==> src/rtl/rx_display_sequencer_if.sv <==
// Receive-side strobe bus from the UART plus the display/statistics outputs
// presented to the LED driver; master drives received bytes, slave sequences them.
interface rx_display_sequencer_if;
    logic [7:0]  rx_data;
    logic        rx_valid;
    logic        rx_perror;
    logic        rx_ferror;
    logic [15:0] signal_to_display;
    logic        display_update;
    logic        error_flag;
    logic        timeout_pulse;
    logic [7:0]  word_count;
    logic [7:0]  err_count;

    modport master (
        output rx_data, rx_valid, rx_perror, rx_ferror,
        input  signal_to_display, display_update, error_flag,
        input  timeout_pulse, word_count, err_count
    );

    modport slave (
        input  rx_data, rx_valid, rx_perror, rx_ferror,
        output signal_to_display, display_update, error_flag,
        output timeout_pulse, word_count, err_count
    );
endinterface

==> src/rtl/rx_display_sequencer.sv <==
// Pairs received bytes into 16-bit display words (high byte first), shows an
// error pattern on receive errors, and drops half words after an inter-byte timeout.
module rx_display_sequencer #(
    parameter int          TIMEOUT_CYCLES = 1024,
    parameter logic [15:0] ERROR_PATTERN  = 16'hEEEE
) (
    input  logic                   clk,
    input  logic                   reset,
    input  logic                   clear,
    rx_display_sequencer_if.slave  bus
);

    typedef enum logic [1:0] {
        IDLE     = 2'd0,
        WAIT_LOW = 2'd1,
        COMMIT   = 2'd2,
        ERROR    = 2'd3
    } state_t;

    localparam logic [15:0] TIMER_LAST = 16'(TIMEOUT_CYCLES - 1);

    state_t      state_q, state_d;
    logic [7:0]  hi_q, hi_d;
    logic [7:0]  lo_q, lo_d;
    logic [15:0] timer_q, timer_d;
    logic [15:0] disp_q, disp_d;
    logic        upd_q, upd_d;
    logic        errf_q, errf_d;
    logic        to_q, to_d;
    logic [7:0]  wc_q, wc_d;
    logic [7:0]  ec_q, ec_d;

    logic        byte_good_s;
    logic        byte_err_s;

    assign byte_err_s  = bus.rx_valid & (bus.rx_perror | bus.rx_ferror);
    assign byte_good_s = bus.rx_valid & ~(bus.rx_perror | bus.rx_ferror);

    // Next-state and datapath: commit/error side effects first, then byte intake.
    always_comb begin
        state_d = state_q;
        hi_d    = hi_q;
        lo_d    = lo_q;
        timer_d = timer_q;
        disp_d  = disp_q;
        upd_d   = 1'b0;
        errf_d  = errf_q;
        to_d    = 1'b0;
        wc_d    = wc_q;
        ec_d    = ec_q;

        if (clear) begin
            // Same effect as reset; a byte strobed alongside clear is dropped.
            state_d = IDLE;
            hi_d    = 8'h00;
            lo_d    = 8'h00;
            timer_d = 16'h0000;
            disp_d  = 16'h0000;
            errf_d  = 1'b0;
            wc_d    = 8'h00;
            ec_d    = 8'h00;
        end else begin
            case (state_q)
                WAIT_LOW: begin
                    if (byte_good_s) begin
                        lo_d    = bus.rx_data;
                        state_d = COMMIT;
                    end else if (byte_err_s) begin
                        hi_d    = 8'h00;
                        state_d = ERROR;
                    end else if (timer_q == TIMER_LAST) begin
                        hi_d    = 8'h00;
                        to_d    = 1'b1;
                        state_d = IDLE;
                    end else begin
                        timer_d = timer_q + 16'd1;
                    end
                end
                IDLE, COMMIT, ERROR: begin
                    if (state_q == COMMIT) begin
                        disp_d = {hi_q, lo_q};
                        upd_d  = 1'b1;
                        errf_d = 1'b0;
                        wc_d   = wc_q + 8'd1;
                    end else if (state_q == ERROR) begin
                        disp_d = ERROR_PATTERN;
                        upd_d  = 1'b1;
                        errf_d = 1'b1;
                        ec_d   = (ec_q == 8'hFF) ? ec_q : (ec_q + 8'd1);
                    end else begin
                        disp_d = disp_q;
                    end

                    // COMMIT and ERROR accept a new byte exactly like IDLE.
                    if (byte_good_s) begin
                        hi_d    = bus.rx_data;
                        timer_d = 16'h0000;
                        state_d = WAIT_LOW;
                    end else if (byte_err_s) begin
                        state_d = ERROR;
                    end else begin
                        state_d = IDLE;
                    end
                end
                default: begin
                    state_d = IDLE;
                end
            endcase
        end
    end

    // State and output registers with synchronous reset.
    always_ff @(posedge clk) begin
        if (reset) begin
            state_q <= IDLE;
            hi_q    <= 8'h00;
            lo_q    <= 8'h00;
            timer_q <= 16'h0000;
            disp_q  <= 16'h0000;
            upd_q   <= 1'b0;
            errf_q  <= 1'b0;
            to_q    <= 1'b0;
            wc_q    <= 8'h00;
            ec_q    <= 8'h00;
        end else begin
            state_q <= state_d;
            hi_q    <= hi_d;
            lo_q    <= lo_d;
            timer_q <= timer_d;
            disp_q  <= disp_d;
            upd_q   <= upd_d;
            errf_q  <= errf_d;
            to_q    <= to_d;
            wc_q    <= wc_d;
            ec_q    <= ec_d;
        end
    end

    assign bus.signal_to_display = disp_q;
    assign bus.display_update    = upd_q;
    assign bus.error_flag        = errf_q;
    assign bus.timeout_pulse     = to_q;
    assign bus.word_count        = wc_q;
    assign bus.err_count         = ec_q;

endmodule
==> src/flat_wrapper.sv <==
// flat-port wrapper written by rule: the top's interface ports become plain ports
module rx_display_sequencer_flat 
#(
    parameter int          TIMEOUT_CYCLES = 1024,
    parameter logic [15:0] ERROR_PATTERN  = 16'hEEEE
)
  (clk, reset, clear, bus_rx_data, bus_rx_valid, bus_rx_perror, bus_rx_ferror, bus_signal_to_display, bus_display_update, bus_error_flag, bus_timeout_pulse, bus_word_count, bus_err_count);
  rx_display_sequencer_if bus_i ();
  input  logic clk;
  input  logic reset;
  input  logic clear;
  input wire logic [$bits(bus_i.rx_data)-1:0] bus_rx_data;
  input wire logic [$bits(bus_i.rx_valid)-1:0] bus_rx_valid;
  input wire logic [$bits(bus_i.rx_perror)-1:0] bus_rx_perror;
  input wire logic [$bits(bus_i.rx_ferror)-1:0] bus_rx_ferror;
  output wire logic [$bits(bus_i.signal_to_display)-1:0] bus_signal_to_display;
  output wire logic [$bits(bus_i.display_update)-1:0] bus_display_update;
  output wire logic [$bits(bus_i.error_flag)-1:0] bus_error_flag;
  output wire logic [$bits(bus_i.timeout_pulse)-1:0] bus_timeout_pulse;
  output wire logic [$bits(bus_i.word_count)-1:0] bus_word_count;
  output wire logic [$bits(bus_i.err_count)-1:0] bus_err_count;
  assign bus_i.rx_data = bus_rx_data;
  assign bus_i.rx_valid = bus_rx_valid;
  assign bus_i.rx_perror = bus_rx_perror;
  assign bus_i.rx_ferror = bus_rx_ferror;
  assign bus_signal_to_display = bus_i.signal_to_display;
  assign bus_display_update = bus_i.display_update;
  assign bus_error_flag = bus_i.error_flag;
  assign bus_timeout_pulse = bus_i.timeout_pulse;
  assign bus_word_count = bus_i.word_count;
  assign bus_err_count = bus_i.err_count;
  rx_display_sequencer #(.TIMEOUT_CYCLES(TIMEOUT_CYCLES), .ERROR_PATTERN(ERROR_PATTERN)) u_core (.clk(clk), .reset(reset), .clear(clear), .bus(bus_i));
endmodule
==> config.mk <==
export PLATFORM = ihp-sg13g2
export DESIGN_NAME = rx_display_sequencer_flat
export DESIGN_NICKNAME = d
export VERILOG_FILES = /design/src/rtl/rx_display_sequencer_if.sv /design/src/rtl/rx_display_sequencer.sv /design/src/flat_wrapper.sv
export SDC_FILE = /design/constraint.sdc
export NUM_CORES = 1
export LEC_CHECK = 0
export ABC_AREA = 1
export BUFFER_PORTS_ARGS = -buffer_cell sg13g2_buf_2
export CORE_AREA = 17 17 124 127
export CTS_CLUSTER_DIAMETER = 120
export CTS_CLUSTER_SIZE = 7
export DETAILED_ROUTE_END_ITERATION = 6
export DIE_AREA = 0 0 141 144
export PLACE_DENSITY = 0.85
export RECOVER_POWER = 25
export SYNTH_ARGS = -nofsm -noshare
export SYNTH_HDL_FRONTEND = slang
export SYNTH_SLANG_ARGS = --single-unit
==> constraint.sdc <==
create_clock -name clk -period 2.8 [get_ports clk]
set_clock_uncertainty 0.15 [all_clocks]
set_input_delay 0.14 -clock clk [delete_from_list [all_inputs] [get_ports clk]]
set_output_delay 0.14 -clock clk [all_outputs]
set_load 0.02 [all_outputs]
Yosys cells after proc, flatten, opt, wreduce, memory -nomap -nowiden
Cells that the tools add are included.
{"block": "word_totals", "reg_bits": 69, "in_bits": 14, "output_inout_bits": 35, "wordCells": 67}
{"block": "classes", "add_sub_neg": 3, "n_eq_ne": 11, "n_mux": 23, "bitwise": 8, "n_reduce_logical": 12}
{"operator": "16-bit two-way mux", "n": 6}
{"operator": "8-bit two-way mux", "n": 4}
{"operator": "16-bit one-hot mux with 2 select lines", "n": 1}
{"operator": "16-bit by 1-bit adder with 16-bit output, second input constant", "n": 1}
{"operator": "8-bit by 1-bit adder with 8-bit output, second input constant", "n": 2}
{"operator": "16-bit by 10-bit equality test with 1-bit output, second input constant", "n": 1}
{"operator": "8-bit one-hot mux with 2 select lines", "n": 1}
{"operator": "2-bit two-way mux", "n": 5}
{"operator": "8-bit equality test, second input constant", "n": 1}
{"operator": "4-bit AND reduction", "n": 2}
{"operator": "2-bit inequality test, second input constant", "n": 3}
{"operator": "2-bit AND reduction", "n": 3}
{"operator": "3-bit OR reduction", "n": 2}
{"operator": "1-bit two-way mux", "n": 5}
{"operator": "1-bit NOT", "n": 5}
{"operator": "5-bit OR reduction", "n": 1}
{"operator": "2-bit equality test, second input constant", "n": 2}
{"operator": "4-bit by 1-bit inequality test with 1-bit output, second input constant", "n": 1}
{"operator": "2-bit one-hot mux with 2 select lines", "n": 1}
{"operator": "3-bit by 1-bit inequality test with 1-bit output, second input constant", "n": 1}
{"operator": "3-bit AND reduction", "n": 1}
{"operator": "1-bit AND", "n": 2}
{"operator": "2-bit by 1-bit equality test with 1-bit output, second input constant", "n": 1}
{"operator": "2-bit zero test", "n": 1}
{"operator": "other kinds (4)", "n": 4}

Logic depth before layout (Yosys ltp)
Gate-level depths: netlist of run 1.
{"block": "logic_depth", "ltp_word": 5, "mapped_depth": 12, "depth_no_buf": 11}

Worst setup path after synthesis of run 1
No wires, ideal clock.
{"block": "synth_path", "path_kind": "register to register", "startpoint": "register u_core.ec_q[0], in the netlist u_core.bus.err_count[0]", "endpoint": "register u_core.ec_q[4], in the netlist u_core.bus.err_count[4]", "setup_time_ps": 124, "t_arrival_ps": 1043, "required_time_ps": 2526, "setup_slack_ps": 1483, "path_stages_with_launch": 11, "path_buffers": 0, "synth_period_minus_slack_ps": 1317, "path_cell_list": "dfrbpq_1 > nand2_1 > nor2b_1 > nand2_1 > nor2_1 > nand2_1 > nor2_1 > a21oi_1 > nand2b_1 > xnor2_1 > nor2_1"}
{"block": "synth_between", "elab_chain_cells": 3, "elab_cells_between_ends": 4, "classes_between": "1 x add/sub; 1 x eq/ne; 1 x bitwise; 1 x reduce/logical"}
{"item": "start, declared", "line": "rx_display_sequencer.sv:31", "rtl": "logic [7:0] ec_q, ec_d;"}
{"item": "start signal, assigned", "line": "rx_display_sequencer.sv:124", "rtl": "ec_q <= 8'h00;"}
{"item": "start signal, assigned", "line": "rx_display_sequencer.sv:135", "rtl": "ec_q <= ec_d;"}
{"item": "branches (longest 3 deep; another with 8-bit by 1-bit adder with 8-bit output)"}
Parallel ways; which one is timed is not known.
A chain may end at the register's enable or synchronous reset.

Worst setup path in the final report of run 1
{"block": "layout_path", "startpoint": "register u_core.timer_q[0]", "endpoint": "register u_core.hi_q[1]"}
{"block": "layout_between", "elab_chain_cells": 3}
{"item": "start, declared", "line": "rx_display_sequencer.sv:25", "rtl": "logic [15:0] timer_q, timer_d;"}
{"item": "start signal, assigned", "line": "rx_display_sequencer.sv:129", "rtl": "timer_q <= timer_d;"}
{"item": "16-bit by 10-bit equality test with 1-bit output", "line": "rx_display_sequencer.sv:71", "rtl": "end else if (timer_q == TIMER_LAST) begin"}
{"item": "3-bit by 1-bit inequality test with 1-bit output (no line)"}
{"item": "3-bit AND reduction (no line)"}
{"item": "end signal, assigned", "line": "rx_display_sequencer.sv:127", "rtl": "hi_q <= hi_d;"}
{"item": "end, declared", "line": "rx_display_sequencer.sv:23", "rtl": "logic [7:0] hi_q, hi_d;"}
No other way between the ends.

==> flow_summary.json, run 1 <==
{
  "tns_ns": 0,
  "cp_max_fo": 6,
  "hold_viol": 0,
  "min_period_over_period_pct": 69.7,
  "coreArea_sq_um": 11300,
  "grt_pass1_vias": 2731,
  "n_antenna_cell": 0,
  "antenna_found_initial": 0,
  "firstDrtPassIters": 4,
  "dp_cells": 481,
  "clock_path_buffers": 2,
  "syn-cell-area_sq_um": 5760,
  "portBuffers": 48,
  "dp.final_hpwl_microns": 7640,
  "p_clk_share_pct": 33.5,
  "nFillCells": 578,
  "numCtsBuffers": 17,
  "ys_ff_latch": 69,
  "seqPwrFrac_pct": 62.7,
  "violations": "max-fanout violations",
  "viasPerCell": 5.14,
  "grt_first_pass_wirelength_microns": 17000,
  "ff2ff_setup_slack_ns": 0.85,
  "cts.sinks": 69,
  "power_density_nw_per_um2": 291,
  "synth.avg_cell_area_sq_um": 16.0,
  "fin_crit_ns": 1.95,
  "ant_nets": 0,
  "fmax_mhz": 513,
  "worstPathRequired_ns": 2.86,
  "die_area_sq_um": 20300,
  "endpoint": "u_core.hi_q[1]",
  "dieWidth_microns": 141,
  "p_switching_uw": 332,
  "top_usage_layer": "Metal2",
  "netlist-cell-type-count": 26,
  "hp-class": "input port to flop",
  "peakVddDrop_mv": 4.21,
  "r2r_end": "u_core.hi_q[1]",
  "cts_root_buffer": "buf_4",
  "grtUsagemetal2_pct": 19.6,
  "maxCapViolCount": 0,
  "p_int_uw": 1820,
  "drt_iter0_markers": 142,
  "instances_no_fill": 526,
  "ioPinCount": 49,
  "drt-total-wl_microns": 10500,
  "status": "complete, but fails checks",
  "combPwrFrac_pct": 3.8,
  "cpMaxStageDelayCell": "dlygate4sd3_1",
  "drive_above_1_share_pct": 10.6,
  "avgRoutedWirePerCell_microns": 19.9,
  "synth-warning-count": 1,
  "h-tree-depth": 4,
  "path_cells": "nand2_2, nor2_2, nand2_2, nor2b_2, nand3_1, nand2_1, nand2_1, buf_1, inv_1, nor2_1, nor3_1, dlygate4sd3_1",
  "cp-end-kind": "flop",
  "grt_util_all_layers_pct": 7.38,
  "arrival_ns": 2.01,
  "post_cts.repair.setup_buffers": 0,
  "nWellTaps": 0,
  "path_clk_slew_ns": 0.03,
  "startpoint": "u_core.timer_q[0]",
  "relSlewSlack_pct": 89.3,
  "worst-setup-path-type": "flop to flop",
  "drv_fanout": 1,
  "grt_use_metal3_pct": 10.7,
  "swShare_pct": 15.5,
  "num-nets-final": 531,
  "route.vias.total": 2702,
  "start_util_pct": 51.1,
  "use_metal4_pct": 0.0662,
  "chipHeight_microns": 144,
  "setup_viol": 0,
  "synth_seq_area_share_pct": 58.7,
  "cp-start-kind": "flop",
  "reg2reg_from": "u_core.timer_q[0]",
  "p_leak_uw": 0.277,
  "slowest_delay_ns": 0.38,
  "slew_violations": 0,
  "grt_max_degree": 17,
  "clk_latency_ns": 0.33,
  "rsz0062_at_grt": "false",
  "syn_inst": 361,
  "grt_remaining_overflow": 0,
  "worst_pin_slew_ns": 0.269,
  "placementRows": 28,
  "post-route-drc-count": 0,
  "final_cell_mix": "dfrbpq_1, tiehi, inv_1",
  "reg2reg_depth": 12,
  "area_delta_synth_final_pct": 28.0,
  "cts_tree": "done",
  "routabilityCongestion": 0.493
}
power groups by stage:
stage | logic, uW | clock network [uW] | registers, uW
finish | 81.9 | 718 | 1350
global route | 91.1 | 780 | 1350
CTS | 79.2 | 734 | 1350
detailed placement | 64.8 | 0 | 1360
global placement | 63.0 | 0 | 1360
floorplan | 42.7 | 0 | 1360
cell families (layout without fill, tap and decap cells):
group,count (synthesis),count (layout),synth area share [%]
flip-flops,69,69,58.7
other,1,69,0.126
AND/OR/NAND/NOR,144,144,20.8
buffers and inverters,63,160,6.90
XOR/XNOR,2,2,0.504
AO/OA/AOI/OAI,82,82,13.1
per-layer routing:
layer | vias up | routed length [microns] | share of wire, %
Metal4 | 0 | 275 | 2.6
Metal1 | 1471 | - | -
Metal5 | - | 0 | 0
Metal2 | 1170 | 6070 | 58
Metal3 | 61 | 4140 | 39
worst min-delay path by stage:
| stage | endpoint | slack [ns] | start | cells past startpoint |
|---|---|---|---|---|
| 6_report | u_core.state_q[0] | 0.04 | bus_rx_perror | 4 |
| 2_1_floorplan | u_core.bus.timeout_pulse | 0.05 | bus_rx_valid | 1 |
| 5_1_grt | u_core.state_q[0] | 0.03 | bus_rx_perror | 4 |
| 4_1_cts | u_core.state_q[0] | 0.02 | bus_rx_perror | 4 |
| 3_5_place_dp | u_core.hi_q[0] | 0.13 | u_core.hi_q[0] | 2 |
| 3_3_place_gp | u_core.hi_q[0] | 0.13 | u_core.hi_q[0] | 2 |
cell type report:
type	count	area (sq um)	share of cell area (%)
Sequential cell	69	3380	45.8
Clock inverter	11	59.9	0.812
Clock buffer	17	392	5.31
Multi-Input combinational cell	228	1980	26.8
Timing Repair Buffer	80	775	10.5
Inverter	52	292	3.96
Tie cell	69	501	6.79
timing repair:
action,CTS,global route
resized for setup,0,0
setup endpoints to repair,0,0
hold endpoints to repair,25,0
hold buffers,17,0
worst max-delay path, delay by kind of cell (launching register included):
family	cells	cell delay, ns
flip-flops	1	0.20
buffers and inverters	3	0.65
AND/OR/NAND/NOR	9	0.86
sequential cells by signal, indices dropped and copies added (netlist names):
register / flops
u_core.timer_q: 16
u_core.bus.error_flag: 1
u_core.bus.signal_to_display: 16
u_core.state_q: 2
u_core.bus.timeout_pulse: 1
u_core.lo_q: 8
u_core.bus.err_count: 8
u_core.hi_q: 8
u_core.bus.display_update: 1
u_core.bus.word_count: 8
metrics by stage:
step / cell area [sq um] / utilization [%] / hold WS [ns] / setup slack [ns] / power [uW]
6_report: 7380 / 65.4 / 0.0370 / 0.849 / 2150
5_1_grt: 7380 / 65.4 / 0.0336 / 0.691 / 2220
4_1_cts: 7420 / 65.8 / 0.0216 / 0.857 / 2160
3_5_place_dp: 6700 / 59.4 / 0.131 / 1.07 / 1430
3_3_place_gp: 6700 / 59.4 / 0.128 / 1.20 / 1420
2_1_floorplan: 6260 / - / 0.0507 / 1.48 / 1400
synthesized netlist by cell type:
cell type,number,share of area [%]
a21oi_1,47,7.4
a22oi_1,5,0.94
and2_1,1,0.16
buf_1,8,1.0
buf_2,1,0.16
buf_4,1,0.25
buf_8,1,0.41
dfrbpq_1,69,59
inv_1,49,4.6
inv_2,2,0.25
inv_4,1,0.19
nand2_1,30,3.8
nand2_2,6,1.1
nand2b_1,5,0.79
nand3_1,7,1.1
nand4_1,1,0.19
nor2_1,52,6.5
nor2_2,4,0.76
nor2b_1,10,1.6
nor2b_2,4,0.88
nor3_1,21,3.3
nor4_1,2,0.38
o21ai_1,30,4.7
or2_1,1,0.16
tiehi,1,0.13
xnor2_1,2,0.50
(Power assumes the default switching activity.)
==> run 2, diff against run 1 <==
--- a/config.mk
+++ b/config.mk
@@ -5,13 +5,13 @@
 export SDC_FILE = /design/constraint.sdc
 export NUM_CORES = 1
 export LEC_CHECK = 0
-export ABC_AREA = 1
+export ABC_AREA = 0
 export BUFFER_PORTS_ARGS = -buffer_cell sg13g2_buf_2
-export CORE_AREA = 17 17 124 127
+export CORE_AREA = 17 17 125 128
 export CTS_CLUSTER_DIAMETER = 120
 export CTS_CLUSTER_SIZE = 7
 export DETAILED_ROUTE_END_ITERATION = 6
-export DIE_AREA = 0 0 141 144
+export DIE_AREA = 0 0 142 145
 export PLACE_DENSITY = 0.85
 export RECOVER_POWER = 25
 export SYNTH_ARGS = -nofsm -noshare
==> constraint.sdc (replaced) <==
create_clock -name clk -period 1.85 [get_ports clk]
set_clock_uncertainty 0.15 [all_clocks]
set_input_delay 0.0925 -clock clk [delete_from_list [all_inputs] [get_ports clk]]
set_output_delay 0.0925 -clock clk [all_outputs]
set_load 0.02 [all_outputs]
==> flow_summary.json, run 2 <==
{
  "r2r_end": "u_core.state_q[0]",
  "dp.final_hpwl_microns": 7690,
  "grtUsagemetal2_pct": 19.2,
  "dr_wl_metal3_microns": 4120,
  "drt-total-wl_microns": 10300,
  "drive_above_1_share_pct": 9.84,
  "hold_viol": 0,
  "ant_nets": 0,
  "yosys.area.top_type_share_pct": 57.5,
  "clk_latency_ns": 0.33,
  "nFillCells": 577,
  "detailedPlace.worstSlack_ns": 0.259,
  "violations": "max-fanout violations",
  "holdPathEnd": "u_core.bus.signal_to_display[14]",
  "yosysTopAreaCell": "dfrbpq_1",
  "synth.avg_cell_area_sq_um": 17.9,
  "grt_use_metal3_pct": 10.5,
  "final_cell_mix": "dfrbpq_1, tiehi, buf_1",
  "rsz0062_at_grt": "false",
  "syn-cell-area_sq_um": 5880,
  "wl_metal2_microns": 5910,
  "seqPwrFrac_pct": 63.1,
  "routabilityCongestion": 0.470,
  "clock_path_buffers": 2,
  "cp-start-kind": "flop",
  "setup_viol": 0,
  "firstDrtPassIters": 4,
  "cp-end-kind": "flop",
  "cts_root_buffer": "buf_4",
  "grt_remaining_overflow": 0,
  "total_power_uw": 3230,
  "ys_top_cells_by_area": "dfrbpq_1, a21oi_1, nor2_1, xor2_1, o21ai_1",
  "worst-setup-path-type": "flop to flop",
  "tns_ns": 0,
  "worst_pin_slew_ns": 0.642,
  "postLayoutCoreUtil_pct": 65.4,
  "min_from": "u_core.hi_q[6]",
  "grt_first_pass_wirelength_microns": 16900,
  "drv_fanout": 1,
  "post-synth-top-count-cell": "dfrbpq_1",
  "p_int_uw": 2740,
  "relSlewSlack_pct": 74.4,
  "grt_max_degree": 17,
  "worst_hold_path.num_cells": 2,
  "avgRoutedWirePerCell_microns": 21.1,
  "slowest_delay_ns": 0.37,
  "status": "complete, but fails checks",
  "syn_inst": 328,
  "chipHeight_microns": 145,
  "synth_top_flop_cell": "dfrbpq_1",
  "maxCapViolCount": 0,
  "p_clk_share_pct": 33.7,
  "cpMaxStageDelayCell": "dlygate4sd3_1",
  "combPwrFrac_pct": 3.3,
  "cp_max_fo": 6,
  "netlist-cell-type-count": 30,
  "die_area_sq_um": 20600,
  "cts.sinks": 69,
  "path_clk_slew_ns": 0.03,
  "post-route-drc-count": 0,
  "peakVddDrop_mv": 3.69,
  "reg2reg_depth": 6,
  "ctsResizeCount": 0,
  "hp-class": "flop to flop",
  "min_period_over_period_pct": 93.3,
  "grt_pass1_vias": 2780,
  "fin_crit_ns": 1.73,
  "viasPerCell": 5.41,
  "p_leak_uw": 0.283,
  "dieWidth_microns": 142,
  "swShare_pct": 15.2,
  "area_delta_synth_final_pct": 26.5,
  "coreArea_sq_um": 11400,
  "arrival_ns": 1.79,
  "grt_util_all_layers_pct": 7.23,
  "worstPathRequired_ns": 1.91,
  "synth_seq_area_share_pct": 57.5,
  "synth_commonest_cells": "dfrbpq_1, a21oi_1, nor2_1",
  "power_density_nw_per_um2": 434,
  "reg2reg_from": "u_core.state_q[0]",
  "synth-warning-count": 1,
  "dpl_cell_area_sq_um": 6780,
  "drt_iter0_markers": 143,
  "ioPinCount": 49,
  "route.vias.total": 2641,
  "num-nets-final": 493,
  "fin_area_sq_um": 7440,
  "h-tree-depth": 4,
  "p_switching_uw": 489,
  "setup_slack_ns": 0.123,
  "route.metal4.wl_microns": 250,
  "ff2ff_setup_slack_ns": 0.12,
  "numCtsBuffers": 17,
  "fmax_mhz": 579,
  "cts_tree": "done",
  "antenna_found_initial": 0,
  "nWellTaps": 0,
  "use_metal4_pct": 0.0435,
  "top_usage_layer": "Metal2",
  "slew_violations": 0,
  "ys_ff_latch": 69,
  "placementRows": 28,
  "n_antenna_cell": 0,
  "start_util_pct": 51.7,
  "path_cells": "nand2b_1, nor2_1, o21ai_1, buf_1, a21oi_1, dlygate4sd3_1",
  "portBuffers": 48
}
run 2: cell count changes after synthesis, moves of 12 or more:
cell / before / now
and2_1: 1 / 15
nand4_1: 1 / 13
nand2_1: 30 / 18
nand3_1: 7 / 19
nor3_1: 21 / 3
inv_1: 49 / 20
nor2_1: 52 / 32
a21oi_1: 47 / 34
xor2_1: 0 / 14
run 2: metal layers:
layer	share of wire [%]	up-vias
Metal4	2.4	2
Metal5	0.12	-
Metal2	57	1175
Metal1	-	1417
Metal3	40	47
run 2: how the worst max path moves through the flow:
stage / from / end / slack, ns
after floorplan: u_core.timer_q[4] / u_core.timer_q[0] / 0.57
after global placement: u_core.timer_q[4] / u_core.hi_q[1] / 0.34
after detailed placement: u_core.timer_q[4] / u_core.hi_q[1] / 0.26
after CTS: u_core.timer_q[15] / u_core.state_q[0] / 0.07
after global routing: u_core.state_q[0] / u_core.state_q[0] / 0.009
final: u_core.state_q[0] / u_core.state_q[0] / 0.12
run 2: cells by family (layout without fill, tap and decap cells):
kind of cell	after synthesis	count (layout)	share of synthesized area, %
muxes	9	9	2.78
DFF	69	69	57.5
AOI/OAI and AO/OA	60	60	9.50
xor gates and xnor gates	19	19	4.69
buffers and inverters	38	130	4.38
other	1	69	0.123
and+or+nand+nor	132	132	21.0
run 2: through the flow:
stage	hold WS (ns)	cells
after floorplan	0.0242	396
after detailed placement	0.133	443
final	0.142	488
after CTS	0.142	485
after global placement	0.124	443
after global routing	0.159	488
run 2: timing repair:
item                       CTS  global route
setup endpoints to repair    0             1
hold buffers                14             0
setup buffers                0             3
hold endpoints to repair    24             0
run 2: area by class of cell:
| class | count | area, sq um | share of cell area (%) |
|---|---|---|---|
| multi-input cells | 220 | 2230 | 30.0 |
| clock inverters | 11 | 59.9 | 0.805 |
| flip-flops and latches | 69 | 3380 | 45.4 |
| clock buffers | 17 | 392 | 5.27 |
| inverters | 20 | 109 | 1.46 |
| repair buffers | 82 | 764 | 10.3 |
| tie cells | 69 | 501 | 6.73 |
run 2: worst max-delay path: cells and delay by family (launching register included):
kind	cells	cell delay, ns
DFF	1	0.23
AOI/OAI and AO/OA	2	0.25
buffers and inverters	2	0.53
and+or+nand+nor	2	0.45
run 2: power groups by stage:
stage / clock (uW) / combinational [uW] / sequential, uW
3_3_place_gp: 0 / 83.1 / 2050
6_report: 1090 / 106 / 2030
3_5_place_dp: 0 / 85.1 / 2060
4_1_cts: 1110 / 103 / 2030
5_1_grt: 1180 / 118 / 2030
2_1_floorplan: 0 / 51.8 / 2060
==> run 3, diff against run 2 <==
--- a/config.mk
+++ b/config.mk
@@ -13,7 +13,7 @@
 export DETAILED_ROUTE_END_ITERATION = 6
 export DIE_AREA = 0 0 142 145
 export PLACE_DENSITY = 0.85
-export RECOVER_POWER = 25
+export RECOVER_POWER = 50
 export SYNTH_ARGS = -nofsm -noshare
 export SYNTH_HDL_FRONTEND = slang
 export SYNTH_SLANG_ARGS = --single-unit
==> flow_summary.json, run 3 (synthesis gave the netlist of run 2 again) <==
{
  "drv_fanout": 1,
  "ioPinCount": 49,
  "worstPathRequired_ns": 1.91,
  "coreArea_sq_um": 11400,
  "viasPerCell": 5.40,
  "setup_viol": 0,
  "numCtsBuffers": 17,
  "regArea_sq_um": 3380,
  "n_antenna_cell": 0,
  "route.vias.total": 2633,
  "power_density_nw_per_um2": 436,
  "cp-start-kind": "flop",
  "grt_remaining_overflow": 0,
  "grt_max_degree": 17,
  "nWellTaps": 0,
  "detailedPlace.worstSlack_ns": 0.259,
  "dieWidth_microns": 142,
  "peakVddDrop_mv": 2.94,
  "hp-class": "flop to flop",
  "die_area_sq_um": 20600,
  "fin_crit_ns": 1.71,
  "h-tree-depth": 4,
  "cp-end-kind": "flop",
  "grt_util_all_layers_pct": 7.23,
  "ant_nets": 0,
  "relSlewSlack_pct": 74.4,
  "fmax_mhz": 583,
  "combPwrFrac_pct": 3.3,
  "cts_root_buffer": "buf_4",
  "area_delta_synth_final_pct": 26.0,
  "avgRoutedWirePerCell_microns": 21.1,
  "antenna_found_initial": 0,
  "portBuffers": 48,
  "grt_first_pass_wirelength_microns": 16900,
  "reg2reg_depth": 6,
  "cts_tree": "done",
  "start_util_pct": 51.7,
  "maxCapViolCount": 0,
  "rsz0062_at_grt": "false",
  "p_clk_share_pct": 33.7,
  "clk_latency_ns": 0.33,
  "arrival_ns": 1.78,
  "worst-setup-path-type": "flop to flop",
  "p_leak_uw": 0.283,
  "num-nets-final": 493,
  "nFillCells": 585,
  "fin_area_sq_um": 7410,
  "setup_slack_ns": 0.136,
  "grt_pass1_vias": 2780,
  "final_cell_mix": "dfrbpq_1, tiehi, buf_1",
  "dp.final_hpwl_microns": 7690,
  "placementRows": 28,
  "multi_input_area_sq_um": 2220,
  "firstDrtPassIters": 4,
  "cp_max_fo": 6,
  "drt_iter0_markers": 142,
  "hold_viol": 0,
  "violations": "max-fanout violations",
  "p_int_uw": 2740,
  "worst_pin_slew_ns": 0.642,
  "status": "complete, but fails checks",
  "worst_hold_path.num_cells": 2,
  "slew_violations": 0,
  "tns_ns": 0,
  "ctsResizeCount": 0,
  "ff2ff_setup_slack_ns": 0.14,
  "cts.sinks": 69,
  "total_power_uw": 3230,
  "chipHeight_microns": 145,
  "dpl_cell_area_sq_um": 6780,
  "clock_path_buffers": 2,
  "drive_above_1_share_pct": 7.38,
  "p_switching_uw": 489,
  "routabilityCongestion": 0.470,
  "min_period_over_period_pct": 92.6,
  "swShare_pct": 15.2,
  "post-route-drc-count": 0,
  "path_clk_slew_ns": 0.03,
  "drt-total-wl_microns": 10300,
  "seqPwrFrac_pct": 63.1
}
[run 3: final cells by class]
type,instances,share of cell area (%)
Timing Repair Buffer,82,10.0
Clock buffer,17,5.29
Multi-Input combinational cell,220,30.0
Sequential cell,69,45.6
Inverter,20,1.47
Tie cell,69,6.76
Clock inverter,11,0.808
[run 3: power by group through the flow]
stage	registers [uW]	clock network [uW]	logic [uW]
floorplan	2060	0	51.8
global placement	2050	0	83.1
detailed placement	2060	0	85.1
CTS	2030	1110	103
global route	2030	1180	118
finish	2030	1090	105
[run 3: repair_timing]
action	4_1_cts	5_1_grt
hold buffers	14	0
endpoints found under the hold margin	24	0
setup buffers	0	3
setup endpoints to repair	0	1
[run 3: worst paths after layout]
| kind | startpoint | endpoint |
|---|---|---|
| max | u_core.state_q[0] | u_core.state_q[0] |
| min | u_core.hi_q[6] | u_core.bus.signal_to_display[14] |
| max reg2reg | u_core.state_q[0] | u_core.state_q[0] |
| min reg2reg | u_core.hi_q[6] | u_core.bus.signal_to_display[14] |
[run 3: through the flow]
step	utilization [%]	hold WS [ns]	std cells
after floorplan	-	0.0242	396
after detailed placement	59.6	0.133	443
after global routing	65.1	0.159	488
after global placement	59.6	0.124	443
final	65.1	0.142	488
after CTS	65.6	0.142	485
[run 3: critical path: stages, from the launching register on]
cell	delay, ns
dfrbpq_1	0.23
nand2b_1	0.21
nor2_1	0.23
o21ai_1	0.17
buf_1	0.16
a21oi_1	0.08
dlygate4sd3_1	0.37
[run 3: routing by layer]
| layer | up-vias | routed length (microns) | GRT usage, % |
|---|---|---|---|
| Metal5 | - | 10 | 0 |
| Metal3 | 47 | 4120 | 10.5 |
| Metal4 | 2 | 250 | 0.0435 |
| Metal1 | 1417 | - | - |
| Metal2 | 1167 | 5900 | 19.2 |
